===== src/rtl/butt_serializer_if.sv =====
// butt_serializer_if: butterfly-pair input and serial-sample output handshakes
interface butt_serializer_if #(parameter int IN_W = 11);
  logic i_vld, o_rdy, o_vld, i_rdy, o_last;
  logic signed [IN_W-1:0] i_LI, i_LQ, i_RI, i_RQ, o_I, o_Q;
  modport master(output i_vld, i_LI, i_LQ, i_RI, i_RQ, i_rdy, input o_rdy, o_vld, o_I, o_Q, o_last);
  modport slave(input i_vld, i_LI, i_LQ, i_RI, i_RQ, i_rdy, output o_rdy, o_vld, o_I, o_Q, o_last);
endinterface


===== src/rtl/butt_serializer.sv =====
// butt_serializer: turns HALF butterfly L/R pairs into L0..L(HALF-1), R0..R(HALF-1)
module butt_serializer #(
  parameter int IN_W = 11,
  parameter int STAGE = 0,
  parameter int TOTAL_STAGES = 8
) (
  input logic mclk,
  input logic i_rst_n,
  input logic i_init,
  butt_serializer_if.slave bus
);
  localparam int HALF = 2 ** (TOTAL_STAGES - STAGE - 1);
  localparam int CW = (HALF > 1) ? $clog2(HALF) : 1;
  localparam logic [CW-1:0] LAST = CW'(HALF - 1);
  typedef enum logic {ST_L, ST_R} state_t;
  state_t st;
  logic [CW-1:0] wr_cnt, rd_cnt;
  logic [2*IN_W-1:0] buf_mem [2**CW];
  logic ld, acc, wr_last, rd_last;
  assign ld = ~bus.o_vld | bus.i_rdy;
  assign bus.o_rdy = i_rst_n & (st == ST_L) & ld;
  assign acc = bus.i_vld & bus.o_rdy;
  assign wr_last = wr_cnt == LAST;
  assign rd_last = rd_cnt == LAST;
  // R half of every pair parks here until all L samples have gone out
  always_ff @(posedge mclk)
    if (acc) buf_mem[wr_cnt] <= {bus.i_RI, bus.i_RQ};
  always_ff @(posedge mclk or negedge i_rst_n)
    if (!i_rst_n) begin
      st <= ST_L;
      wr_cnt <= '0;
      rd_cnt <= '0;
      bus.o_vld <= 1'b0;
      bus.o_last <= 1'b0;
      bus.o_I <= '0;
      bus.o_Q <= '0;
    end else if (i_init) begin
      st <= ST_L;
      wr_cnt <= '0;
      rd_cnt <= '0;
      bus.o_vld <= 1'b0;
      bus.o_last <= 1'b0;
    end else if (ld) begin
      if (st == ST_L) begin
        bus.o_vld <= bus.i_vld;
        bus.o_last <= 1'b0;
        if (bus.i_vld) begin
          bus.o_I <= bus.i_LI;
          bus.o_Q <= bus.i_LQ;
          wr_cnt <= wr_last ? '0 : wr_cnt + CW'(1);
          st <= wr_last ? ST_R : ST_L;
        end
      end else begin
        bus.o_vld <= 1'b1;
        {bus.o_I, bus.o_Q} <= buf_mem[rd_cnt];
        bus.o_last <= rd_last;
        rd_cnt <= rd_last ? '0 : rd_cnt + CW'(1);
        st <= rd_last ? ST_L : ST_R;
      end
    end
endmodule


===== src/flat_wrapper.sv =====
// flat-port wrapper written by rule: the top's interface ports become plain ports
module butt_serializer_flat 
#(
  parameter int IN_W = 11,
  parameter int STAGE = 0,
  parameter int TOTAL_STAGES = 8
)
  (mclk, i_rst_n, i_init, bus_i_vld, bus_i_LI, bus_i_LQ, bus_i_RI, bus_i_RQ, bus_i_rdy, bus_o_rdy, bus_o_vld, bus_o_I, bus_o_Q, bus_o_last);
  butt_serializer_if #(.IN_W(IN_W)) bus_i ();
  input logic mclk;
  input logic i_rst_n;
  input logic i_init;
  input wire logic [$bits(bus_i.i_vld)-1:0] bus_i_vld;
  input wire logic [$bits(bus_i.i_LI)-1:0] bus_i_LI;
  input wire logic [$bits(bus_i.i_LQ)-1:0] bus_i_LQ;
  input wire logic [$bits(bus_i.i_RI)-1:0] bus_i_RI;
  input wire logic [$bits(bus_i.i_RQ)-1:0] bus_i_RQ;
  input wire logic [$bits(bus_i.i_rdy)-1:0] bus_i_rdy;
  output wire logic [$bits(bus_i.o_rdy)-1:0] bus_o_rdy;
  output wire logic [$bits(bus_i.o_vld)-1:0] bus_o_vld;
  output wire logic [$bits(bus_i.o_I)-1:0] bus_o_I;
  output wire logic [$bits(bus_i.o_Q)-1:0] bus_o_Q;
  output wire logic [$bits(bus_i.o_last)-1:0] bus_o_last;
  assign bus_i.i_vld = bus_i_vld;
  assign bus_i.i_LI = bus_i_LI;
  assign bus_i.i_LQ = bus_i_LQ;
  assign bus_i.i_RI = bus_i_RI;
  assign bus_i.i_RQ = bus_i_RQ;
  assign bus_i.i_rdy = bus_i_rdy;
  assign bus_o_rdy = bus_i.o_rdy;
  assign bus_o_vld = bus_i.o_vld;
  assign bus_o_I = bus_i.o_I;
  assign bus_o_Q = bus_i.o_Q;
  assign bus_o_last = bus_i.o_last;
  butt_serializer #(.IN_W(IN_W), .STAGE(STAGE), .TOTAL_STAGES(TOTAL_STAGES)) u_core (.mclk(mclk), .i_rst_n(i_rst_n), .i_init(i_init), .bus(bus_i));
endmodule

===== config.mk =====
export PLATFORM = ihp-sg13g2
export DESIGN_NAME = butt_serializer_flat
export DESIGN_NICKNAME = d
export VERILOG_FILES = /design/src/rtl/butt_serializer_if.sv /design/src/rtl/butt_serializer.sv /design/src/flat_wrapper.sv
export SDC_FILE = /design/constraint.sdc
export NUM_CORES = 2
export LEC_CHECK = 0
export ABC_CLOCK_PERIOD_IN_PS = 2900
export BUFFER_PORTS_ARGS = -buffer_cell sg13g2_buf_2
export CAP_MARGIN = 40
export CORE_ASPECT_RATIO = 1.25
export CORE_MARGIN = 20
export CORE_UTILIZATION = 35
export DETAILED_ROUTE_END_ITERATION = 10
export GPL_TIMING_DRIVEN = 0
export PLACE_DENSITY = 0.57
export SYNTH_ARGS = -nofsm -noshare
export SYNTH_HDL_FRONTEND = slang
export SYNTH_SLANG_ARGS = --single-unit

===== constraint.sdc =====
create_clock -name mclk -period 2.9 [get_ports mclk]
set_clock_uncertainty 0.2 [all_clocks]
set_input_delay 0.58 -clock mclk [delete_from_list [all_inputs] [get_ports mclk]]
set_output_delay 0.58 -clock mclk [all_outputs]
set_load 0.01 [all_outputs]

===== ihp-sg13g2_excerpts/config.mk =====
# Some lines of ihp-sg13g2/config.mk
# A value set with ?= is a default, which the design's own settings replace.
export DONT_USE_CELLS += \
sg13g2_lgcp_1 \
sg13g2_sighold \
sg13g2_slgcp_1 \
sg13g2_dfrbp_2
export MIN_ROUTING_LAYER    ?= Metal2
export MAX_ROUTING_LAYER    ?= Metal5

===== ihp-sg13g2_excerpts/tech.lef =====
# Some lines of ihp-sg13g2/lef/sg13g2_tech.lef
LAYER Metal1
  TYPE ROUTING ;
  DIRECTION HORIZONTAL ;
  PITCH 0.42 ;
  WIDTH 0.16 ;
END Metal1
LAYER Metal2
  TYPE ROUTING ;
  DIRECTION VERTICAL ;
  PITCH 0.48 ;
  WIDTH 0.20 ;
END Metal2
LAYER Metal3
  TYPE ROUTING ;
  DIRECTION HORIZONTAL ;
  PITCH 0.42 ;
  WIDTH 0.20 ;
END Metal3
LAYER Metal4
  TYPE ROUTING ;
  DIRECTION VERTICAL ;
  PITCH 0.48 ;
  WIDTH 0.20 ;
END Metal4
LAYER Metal5
  TYPE ROUTING ;
  DIRECTION HORIZONTAL ;
  PITCH 0.42 ;
  WIDTH 0.20 ;
END Metal5
# Some lines of ihp-sg13g2/lef/sg13g2_stdcell.lef
SITE CoreSite
  CLASS CORE ;
  SIZE 0.48 BY 3.78 ;
END CoreSite

===== ihp-sg13g2_excerpts/setRC.tcl =====
# Some lines of ihp-sg13g2/setRC.tcl
# kohm/um and pF/um, for estimates until the routed wires are extracted.
set_layer_rc -layer Metal2 -resistance 2.53519E-03 -capacitance 1.69121E-04
set_layer_rc -layer Metal3 -resistance 1.54329E-03 -capacitance 1.82832E-04
set_layer_rc -layer Metal4 -resistance 6.31424E-04 -capacitance 1.66454E-04
set_layer_rc -layer Metal5 -resistance 6.84051E-04 -capacitance 8.57431E-05
set_wire_rc -signal -resistance 2.07259E-03 -capacitance 1.73072E-04
set_wire_rc -clock -resistance 2.48603E-03 -capacitance 1.44812E-04

===== ihp-sg13g2_excerpts/cells.lib =====
/* Excerpt of the cell library that the flow read, with its values unchanged. It holds, for a
   selection of cell families, the type with the most instances after synthesis. Some cells of the
   worst setup path after layout are included. Some of that path's arcs have their delay table, with
   only the index points near the path's slews and loads. Of an arc's conditions, only those that
   set its delay on the path are kept. The other tables are samples, cut to their first index
   points. Other cells, attributes and tables are omitted. */
/* ihp-sg13g2/lib/sg13g2_stdcell_typ_1p20V_25C.lib */
library (sg13g2_stdcell_typ_1p20V_25C) {
  delay_model : table_lookup;
  capacitive_load_unit (1,pf);
  leakage_power_unit : "1pW";
  time_unit : "1ns";
  voltage_unit : "1V";
  input_threshold_pct_fall : 50;
  input_threshold_pct_rise : 50;
  nom_temperature : 25;
  nom_voltage : 1.2;
  output_threshold_pct_fall : 50;
  output_threshold_pct_rise : 50;
  slew_lower_threshold_pct_fall : 20;
  slew_lower_threshold_pct_rise : 20;
  slew_upper_threshold_pct_fall : 80;
  slew_upper_threshold_pct_rise : 80;
  operating_conditions (sg13g2_stdcell_typ_1p20V_25C) {
    process : 1;
    temperature : 25;
    voltage : 1.2;
  }
  lu_table_template (TIMING_DELAY_7x7ds1) {
    variable_1 : input_net_transition;
    variable_2 : total_output_net_capacitance;
  }
  power_lut_template (passive_POWER_7x1ds1) {
    variable_1 : input_transition_time;
  }
  cell (sg13g2_a22oi_1) {
    area : 10.8486;
    pin (Y) {
      direction : "output";
      function : "!((A1*A2)+(B1*B2))";
      timing () {
        related_pin : "A1";
        timing_sense : negative_unate;
        timing_type : combinational;
        when : "(A2 * B1)";
        cell_fall (TIMING_DELAY_7x7ds1) {
          index_1 ("0.6408, 1.263");
          index_2 ("0.001, 0.0234");
          values ( \
            "0.165257, 0.368365", \
            "0.218782, 0.495993" \
          );
        }
      }
    }
    pin (A1) {
      direction : "input";
      capacitance : 0.00310361;
    }
    pin (A2) {
      direction : "input";
      capacitance : 0.00309569;
    }
    pin (B1) {
      direction : "input";
      capacitance : 0.00303787;
    }
    pin (B2) {
      direction : "input";
      capacitance : 0.00301539;
    }
  }
  cell (sg13g2_buf_1) {
    area : 7.2576;
    cell_leakage_power : 110.317;
    pin (X) {
      direction : "output";
      function : "A";
    }
    pin (A) {
      direction : "input";
      capacitance : 0.00226339;
    }
  }
  cell (sg13g2_buf_4) {
    area : 14.5152;
    pin (X) {
      direction : "output";
      function : "A";
      timing () {
        related_pin : "A";
        timing_sense : positive_unate;
        timing_type : combinational;
        cell_rise (TIMING_DELAY_7x7ds1) {
          index_1 ("0.0186, 0.0966");
          index_2 ("0.0936, 0.156, 0.2592, 0.432");
          values ( \
            "0.146472, 0.190494, 0.262318, 0.382614", \
            "0.189354, 0.233147, 0.305124, 0.425221" \
          );
        }
      }
    }
    pin (A) {
      direction : "input";
      capacitance : 0.00370215;
    }
  }
  cell (sg13g2_dfrbpq_1) {
    area : 48.9888;
    cell_leakage_power : 510.516;
    pin (Q) {
      direction : "output";
      function : "IQ";
    }
    pin (CLK) {
      direction : "input";
      capacitance : 0.00276968;
      internal_power () {
        rise_power (passive_POWER_7x1ds1) {
          index_1 ("0.0186, 0.0966, 0.174");
          values ( \
            "0.0110468, 0.0106605, 0.0106869" \
          );
        }
      }
    }
    pin (D) {
      direction : "input";
      capacitance : 0.00141962;
    }
    pin (RESET_B) {
      direction : "input";
      capacitance : 0.00508666;
    }
    ff (IQ,IQN) {
      clear : "RESET_B'";
      clocked_on : "CLK";
      next_state : "D";
    }
  }
  cell (sg13g2_dfrbpq_2) {
    area : 50.8032;
    pin (Q) {
      direction : "output";
      function : "IQ";
      timing () {
        related_pin : "CLK";
        timing_sense : non_unate;
        timing_type : rising_edge;
        cell_rise (TIMING_DELAY_7x7ds1) {
          index_1 ("0.0186, 0.0966, 0.174");
          index_2 ("0.001, 0.0468");
          values ( \
            "0.167479, 0.239245", \
            "0.205028, 0.276785", \
            "0.230715, 0.302456" \
          );
        }
      }
    }
    pin (CLK) {
      direction : "input";
      capacitance : 0.00277906;
    }
    pin (D) {
      direction : "input";
      capacitance : 0.00142328;
    }
    pin (RESET_B) {
      direction : "input";
      capacitance : 0.00513072;
    }
    ff (IQ,IQN) {
      clear : "RESET_B'";
      clocked_on : "CLK";
      next_state : "D";
    }
  }
  cell (sg13g2_mux2_1) {
    area : 18.144;
    cell_leakage_power : 246.339;
    pin (X) {
      direction : "output";
      function : "(!S*A0)+(S*A1)";
    }
    pin (A0) {
      direction : "input";
      capacitance : 0.00278055;
    }
    pin (A1) {
      direction : "input";
      capacitance : 0.00288461;
    }
    pin (S) {
      direction : "input";
      capacitance : 0.00505031;
    }
  }
  cell (sg13g2_nand2_1) {
    area : 7.2576;
    cell_leakage_power : 81.2456;
    pin (Y) {
      direction : "output";
      function : "!(A*B)";
    }
    pin (A) {
      direction : "input";
      capacitance : 0.00288593;
    }
    pin (B) {
      direction : "input";
      capacitance : 0.00297812;
    }
  }
  cell (sg13g2_nand3_1) {
    area : 9.072;
    pin (Y) {
      direction : "output";
      function : "!(A*B*C)";
      timing () {
        related_pin : "A";
        timing_sense : negative_unate;
        timing_type : combinational;
        cell_rise (TIMING_DELAY_7x7ds1) {
          index_1 ("0.0966, 0.174");
          index_2 ("0.001, 0.0234");
          values ( \
            "0.0492942, 0.132368", \
            "0.0610425, 0.166523" \
          );
        }
      }
    }
    pin (A) {
      direction : "input";
      capacitance : 0.00287977;
    }
    pin (B) {
      direction : "input";
      capacitance : 0.00300949;
    }
    pin (C) {
      direction : "input";
      capacitance : 0.00297917;
    }
  }
  cell (sg13g2_nand4_1) {
    area : 10.8864;
    pin (Y) {
      direction : "output";
      function : "!(A*B*C*D)";
      timing () {
        related_pin : "B";
        timing_sense : negative_unate;
        timing_type : combinational;
        cell_fall (TIMING_DELAY_7x7ds1) {
          index_1 ("0.0186, 0.0966");
          index_2 ("0.039, 0.0648");
          values ( \
            "0.371532, 0.573904", \
            "0.404159, 0.607289" \
          );
        }
      }
    }
    pin (A) {
      direction : "input";
      capacitance : 0.00287103;
    }
    pin (B) {
      direction : "input";
      capacitance : 0.00301034;
    }
    pin (C) {
      direction : "input";
      capacitance : 0.00302907;
    }
    pin (D) {
      direction : "input";
      capacitance : 0.00299934;
    }
  }
  cell (sg13g2_nor2b_1) {
    area : 9.072;
    pin (Y) {
      direction : "output";
      function : "!(A+!B_N)";
      timing () {
        related_pin : "B_N";
        timing_sense : positive_unate;
        timing_type : combinational;
        cell_rise (TIMING_DELAY_7x7ds1) {
          index_1 ("0.0966, 0.174, 0.3294");
          index_2 ("0.001, 0.0234, 0.039");
          values ( \
            "0.105429, 0.236985, 0.327056", \
            "0.126989, 0.258726, 0.348764", \
            "0.15766, 0.290193, 0.380441" \
          );
        }
      }
    }
    pin (A) {
      direction : "input";
      capacitance : 0.00292348;
    }
    pin (B_N) {
      direction : "input";
      capacitance : 0.00226593;
    }
  }
}

# The excerpt's cells in the synthesized netlist
synth_cells_by_type:
  columns: ["lib_cell", "n", "total_area_um2"]
  rows:
  - ["mux2_1", 3004, 54504.6]
  - ["dfrbpq_1", 2855, 139863.0]
  - ["buf_1", 361, 2620.0]
  - ["buf_4", 169, 2453.1]
  - ["nand2_1", 166, 1204.8]
  - ["a22oi_1", 88, 954.7]
  - ["nand3_1", 47, 426.4]
  - ["nand4_1", 31, 337.5]
  - ["nor2b_1", 17, 154.2]
  - ["other types (31)", 2024, 47432.0]
  - ["all cells", 8762, 249950.2]

# Cell delays on the worst setup path of the routed design
# Loads are pin plus wire capacitance. Wire resistance can move a delay away from a plain table lookup.
layout_path_start:
  path_kind: "register to register"
  launch_clk_at_ns: 0.4973
layout_arcs:
  columns: ["lib_cell", "pins", "edge_in_out", "input_wire_delay_ns", "in_slew_ns", "load_cap_pF", "cell_delay_ns"]
  rows:
  - ["dfrbpq_2", "CLK -> Q", "rise -> rise", 0.0000, 0.0274, 0.0454, 0.2406]
  - ["nor2b_1", "B_N -> Y", "rise -> rise", 0.0005, 0.1016, 0.0048, 0.1290]
  - ["buf_4", "A -> X", "rise -> rise", 0.0000, 0.0593, 0.1243, 0.1872]
  - ["buf_8", "A -> X", "rise -> rise", 0.0085, 0.1361, 0.0663, 0.1314]
  - ["buf_4", "A -> X", "rise -> rise", 0.0007, 0.0487, 0.1760, 0.2110]
  - ["buf_8", "A -> X", "rise -> rise", 0.0004, 0.1868, 0.0862, 0.1545]
  - ["buf_4", "A -> X", "rise -> rise", 0.0004, 0.0598, 0.1868, 0.2174]
  - ["a22oi_1", "B2 -> Y", "rise -> fall", 0.0146, 0.1998, 0.0085, 0.1240]
  - ["nand3_1", "A -> Y", "fall -> rise", 0.0001, 0.1034, 0.0047, 0.0642]
  - ["nand4_1", "B -> Y", "rise -> fall", 0.0000, 0.0485, 0.0518, 0.4825]
  - ["a221oi_1", "C1 -> Y", "fall -> rise", 0.0033, 0.5804, 0.0591, 0.7241]
  - ["a22oi_1", "A1 -> Y", "rise -> fall", 0.0039, 0.7809, 0.0024, 0.1905]
layout_path_end:
  arrival_ns: 3.3861
  required_ns: 3.0312
  slack_ns: -0.3550

==> impl_metrics.yaml <==
power_and_ir_drop:
  p_leak_uw: 27.61
  power_uw: 92650
  power_density_mw_per_mm2: 297.8
  ir_worst_vdd_mv: 10.54
timing:
  finalSetupTns_ns: -274.21
  period_share: 1.122
  whs_ns: 0.1134
  fin_ws_ns: -0.3550
  finalSetupViolations: 2046
  rsz0062_at_grt: "true"
  hold_viol: 0
  drv_fanout: 4
  maxSlewViolCount: 0
  tightest_slew_ns: 0.9762
  relSlewSlack: 0.6107
  min_period_ns: 3.255
  clock.fmax_mhz: 307.2
min_path:
  min-delay-start: "u_core.bus.o_last$_DFFE_PN0P_"
  hp-class: "reg -> reg"
  hold_depth: 2
  hold_path_end: "u_core.bus.o_last$_DFFE_PN0P_"
drt:
  wl_per_cell_um: 80.65
  drt_pass1_iterations: 5
  top_layer: "Metal5"
  vias_per_cell: 7.483
  wl_metal4_um: 158900
  drt-initial-drc-count: 13010
  wl_metal2_um: 461200
  drc: 0
  routed_wl_um: 1075000
  ant_nets: 0
  vias: 99710
  wl_metal3_um: 436900
clock_tree:
  clock-sinks: 2855
  cts_tree: "done"
  clockRootBuffer: "buf_16"
  path_clk_slew_ns: 0.03
  numCtsBuffers: 430
  cts_max_level: 6
  clockBufferDepth: 4
  insertion_delay_ns: 0.51
synth:
  ys_seq_area_frac: 0.5596
  synth.distinct_cells: 40
  ys_warn_count: 1
  synth_most_common_cell: "mux2_1"
  yosys-top-cells-area: "dfrbpq_1, mux2_1, mux4_1"
  yosysTopAreaCell: "dfrbpq_1"
  synth.avg_cell_area_um2: 28.53
  synth_top_area_frac: 0.5596
  synth_area_mm2: 0.2500
  synth_flop_cell: "dfrbpq_1"
  ys_seq_elements: 2855
  synth_commonest_cells: "mux2_1, dfrbpq_1, mux4_1, buf_1, buf_8"
  syn_inst: 8762
worst_setup_path:
  path_max_fanout: 8
  cp.required_ns: 3.03
  critPathMaxStageDelay_ns: 0.72
  critPathTopFamily: "compound AO/OA/AOI/OAI gates"
  arrival_ns: 3.39
  r2r_cells: 11
  crit_top_cell: "buf_4"
  reg2reg_from: "u_core.rd_cnt[1]$_DFFE_PN0P_"
  endpoint_kind: "register"
  setup.worst_path.start: "u_core.rd_cnt[1]$_DFFE_PN0P_"
  rrSetupSlack_ns: -0.35
  crit_buf_inv: 5
  reg2reg_to: "u_core.bus.o_I[4]$_DFFE_PN0P_"
  start_kind: "register"
  cpMaxStageDelayCell: "a221oi_1"
  crit_type: "reg -> reg"
  path_cells: "nor2b_1, buf_4, buf_8, buf_4, buf_8, buf_4, a22oi_1, nand3_1, nand4_1, a221oi_1, a22oi_1"
final_layout:
  area_delta_synth_final_pct: 24.47
  nets: 13290
  final_core_util: 0.4375
  fill_cells: 39360
  drive_gt1_frac: 0.1435
global_route:
  grt_pass1_wl_um: 1313000
  overflow: 0
  antenna_found_initial: 65
  grt_max_degree: 9
  track_usage: 0.1701
  grt_pass1_vias: 92920
status:
  violations: "max-fanout violations, negative setup slack"
  status: "finished with violations"
place:
  gp_congestion: 0.5751
  numPortBuffers: 49
  place_ws_ns: -2.115
  dpl.hpwl_um: 908100
die:
  initial_utilization: 0.3515
  io_pins: 74
  die_h_um: 984.8
  die_w_um: 795.9
  rows: 249
  dieArea_mm2: 0.7838
  core_mm2: 0.7111
  nWellTaps: 0
flow_run:
  cap_violations: 0
## worst register-to-register path: stages (launching register included)
cell	delay (ns)
dfrbpq_2	0.24
nor2b_1	0.13
buf_4	0.19
buf_8	0.14
buf_4	0.21
buf_8	0.15
buf_4	0.22
a22oi_1	0.14
nand3_1	0.06
nand4_1	0.48
a221oi_1	0.73
a22oi_1	0.19
## metal layers
| metal | vias up | global-route usage |
|---|---|---|
| Metal4 | 665 | 0.07211 |
| Metal5 | - | 0.007834 |
| Metal3 | 7269 | 0.2520 |
| Metal1 | 41430 | - |
| Metal2 | 50350 | 0.3645 |
## metrics by stage
stage / instances / area [um2]
after floorplan: 11580 / 270400
after global placement: 11630 / 270800
after detailed placement: 12700 / 282600
after CTS: 13220 / 309200
after global routing: 13290 / 310900
final: 13320 / 311100
## logic make-up (layout without fill, tap and decap cells)
| group | Yosys count | after routing | share of synthesized area |
|---|---|---|---|
| and+or+nand+nor | 688 | 688 | 0.02392 |
| DFF | 2855 | 2855 | 0.5596 |
| other | 1 | 2875 | 0.00002904 |
| muxes | 3688 | 3688 | 0.3223 |
| buffers and inverters | 1093 | 2781 | 0.07534 |
| AOI/OAI and AO/OA | 423 | 423 | 0.01800 |
| xor gates and xnor gates | 14 | 14 | 0.0008130 |
## registers in the layout, indices dropped and copies added, names as in the netlist
| name | count |
|---|---|
| u_core.wr_cnt | 7 |
| u_core.st | 1 |
| u_core.bus.o_Q | 11 |
| u_core.rd_cnt | 7 |
| u_core.bus.o_I | 11 |
| u_core.buf_mem | 2816 |
| u_core.bus.o_last | 1 |
| u_core.bus.o_vld | 1 |
## area by class of cell
cell class / instances / area, um2 / area share
diodes: 59 / 321.1 / 0.001032
plain buffers: 1051 / 20300 / 0.06525
clock buffers: 457 / 20730 / 0.06663
clock inverters: 1 / 5.443 / 0.00001750
inverters: 27 / 172.4 / 0.0005540
multi-input cells: 4813 / 91550 / 0.2943
flip-flops and latches: 2855 / 139900 / 0.4496
tie cells: 2816 / 20440 / 0.06569
repair buffers: 1245 / 17740 / 0.05703
## timing repair
action                                   CTS  global route
endpoints found under the hold margin     21             5
hold buffers                              16             5
resized for setup                        666           211
pin swaps                                 73            66
setup buffers                            138           100
endpoints found under the setup margin  2497           493
## worst max path at each step
stage	end	slack, ns	cells after the start
final	u_core.bus.o_I[4]$_DFFE_PN0P_	-0.35	11
after CTS	u_core.bus.o_I[4]$_DFFE_PN0P_	-0.28	15
after global placement	u_core.bus.o_I[4]$_DFFE_PN0P_	-0.91	11
after detailed placement	u_core.bus.o_I[7]$_DFFE_PN0P_	-2.12	18
after floorplan	u_core.buf_mem[56][10]$_DFFE_PP_	0.94	12
after global routing	u_core.bus.o_I[4]$_DFFE_PN0P_	-0.25	11
## cells in the final DEF, fill, tap and decap left out, types with 9 or more instances in the layout
cell           count
buf_8            573
dfrbpq_1        2853
a21oi_1           63
a22oi_1           88
and2_1            35
nand2b_1         119
nand2_2           15
nand3_1           47
nor2_2            53
tiehi           2816
mux4_1           684
buf_2            301
nor3_2            14
nand2_1          156
nand4_1           31
nor4_2             9
buf_4            185
a221oi_1          85
dlygate4sd3_1     21
nor3_1            21
a21oi_2           12
nor2b_1           16
mux2_1          2996
xnor2_1           11
or2_1              9
buf_1            955
o21ai_1          163
a21o_1            10
buf_16           718
nor2_1           137
inv_1             22
antennanp         59
## power by group
group | total, uW | internal (uW) | switching, uW
clock network | 35900 | 22900 | 13000
registers | 54300 | 54000 | 260
logic | 2480 | 748 | 1730
No activity file was read; power rests on OpenSTA's default activity.
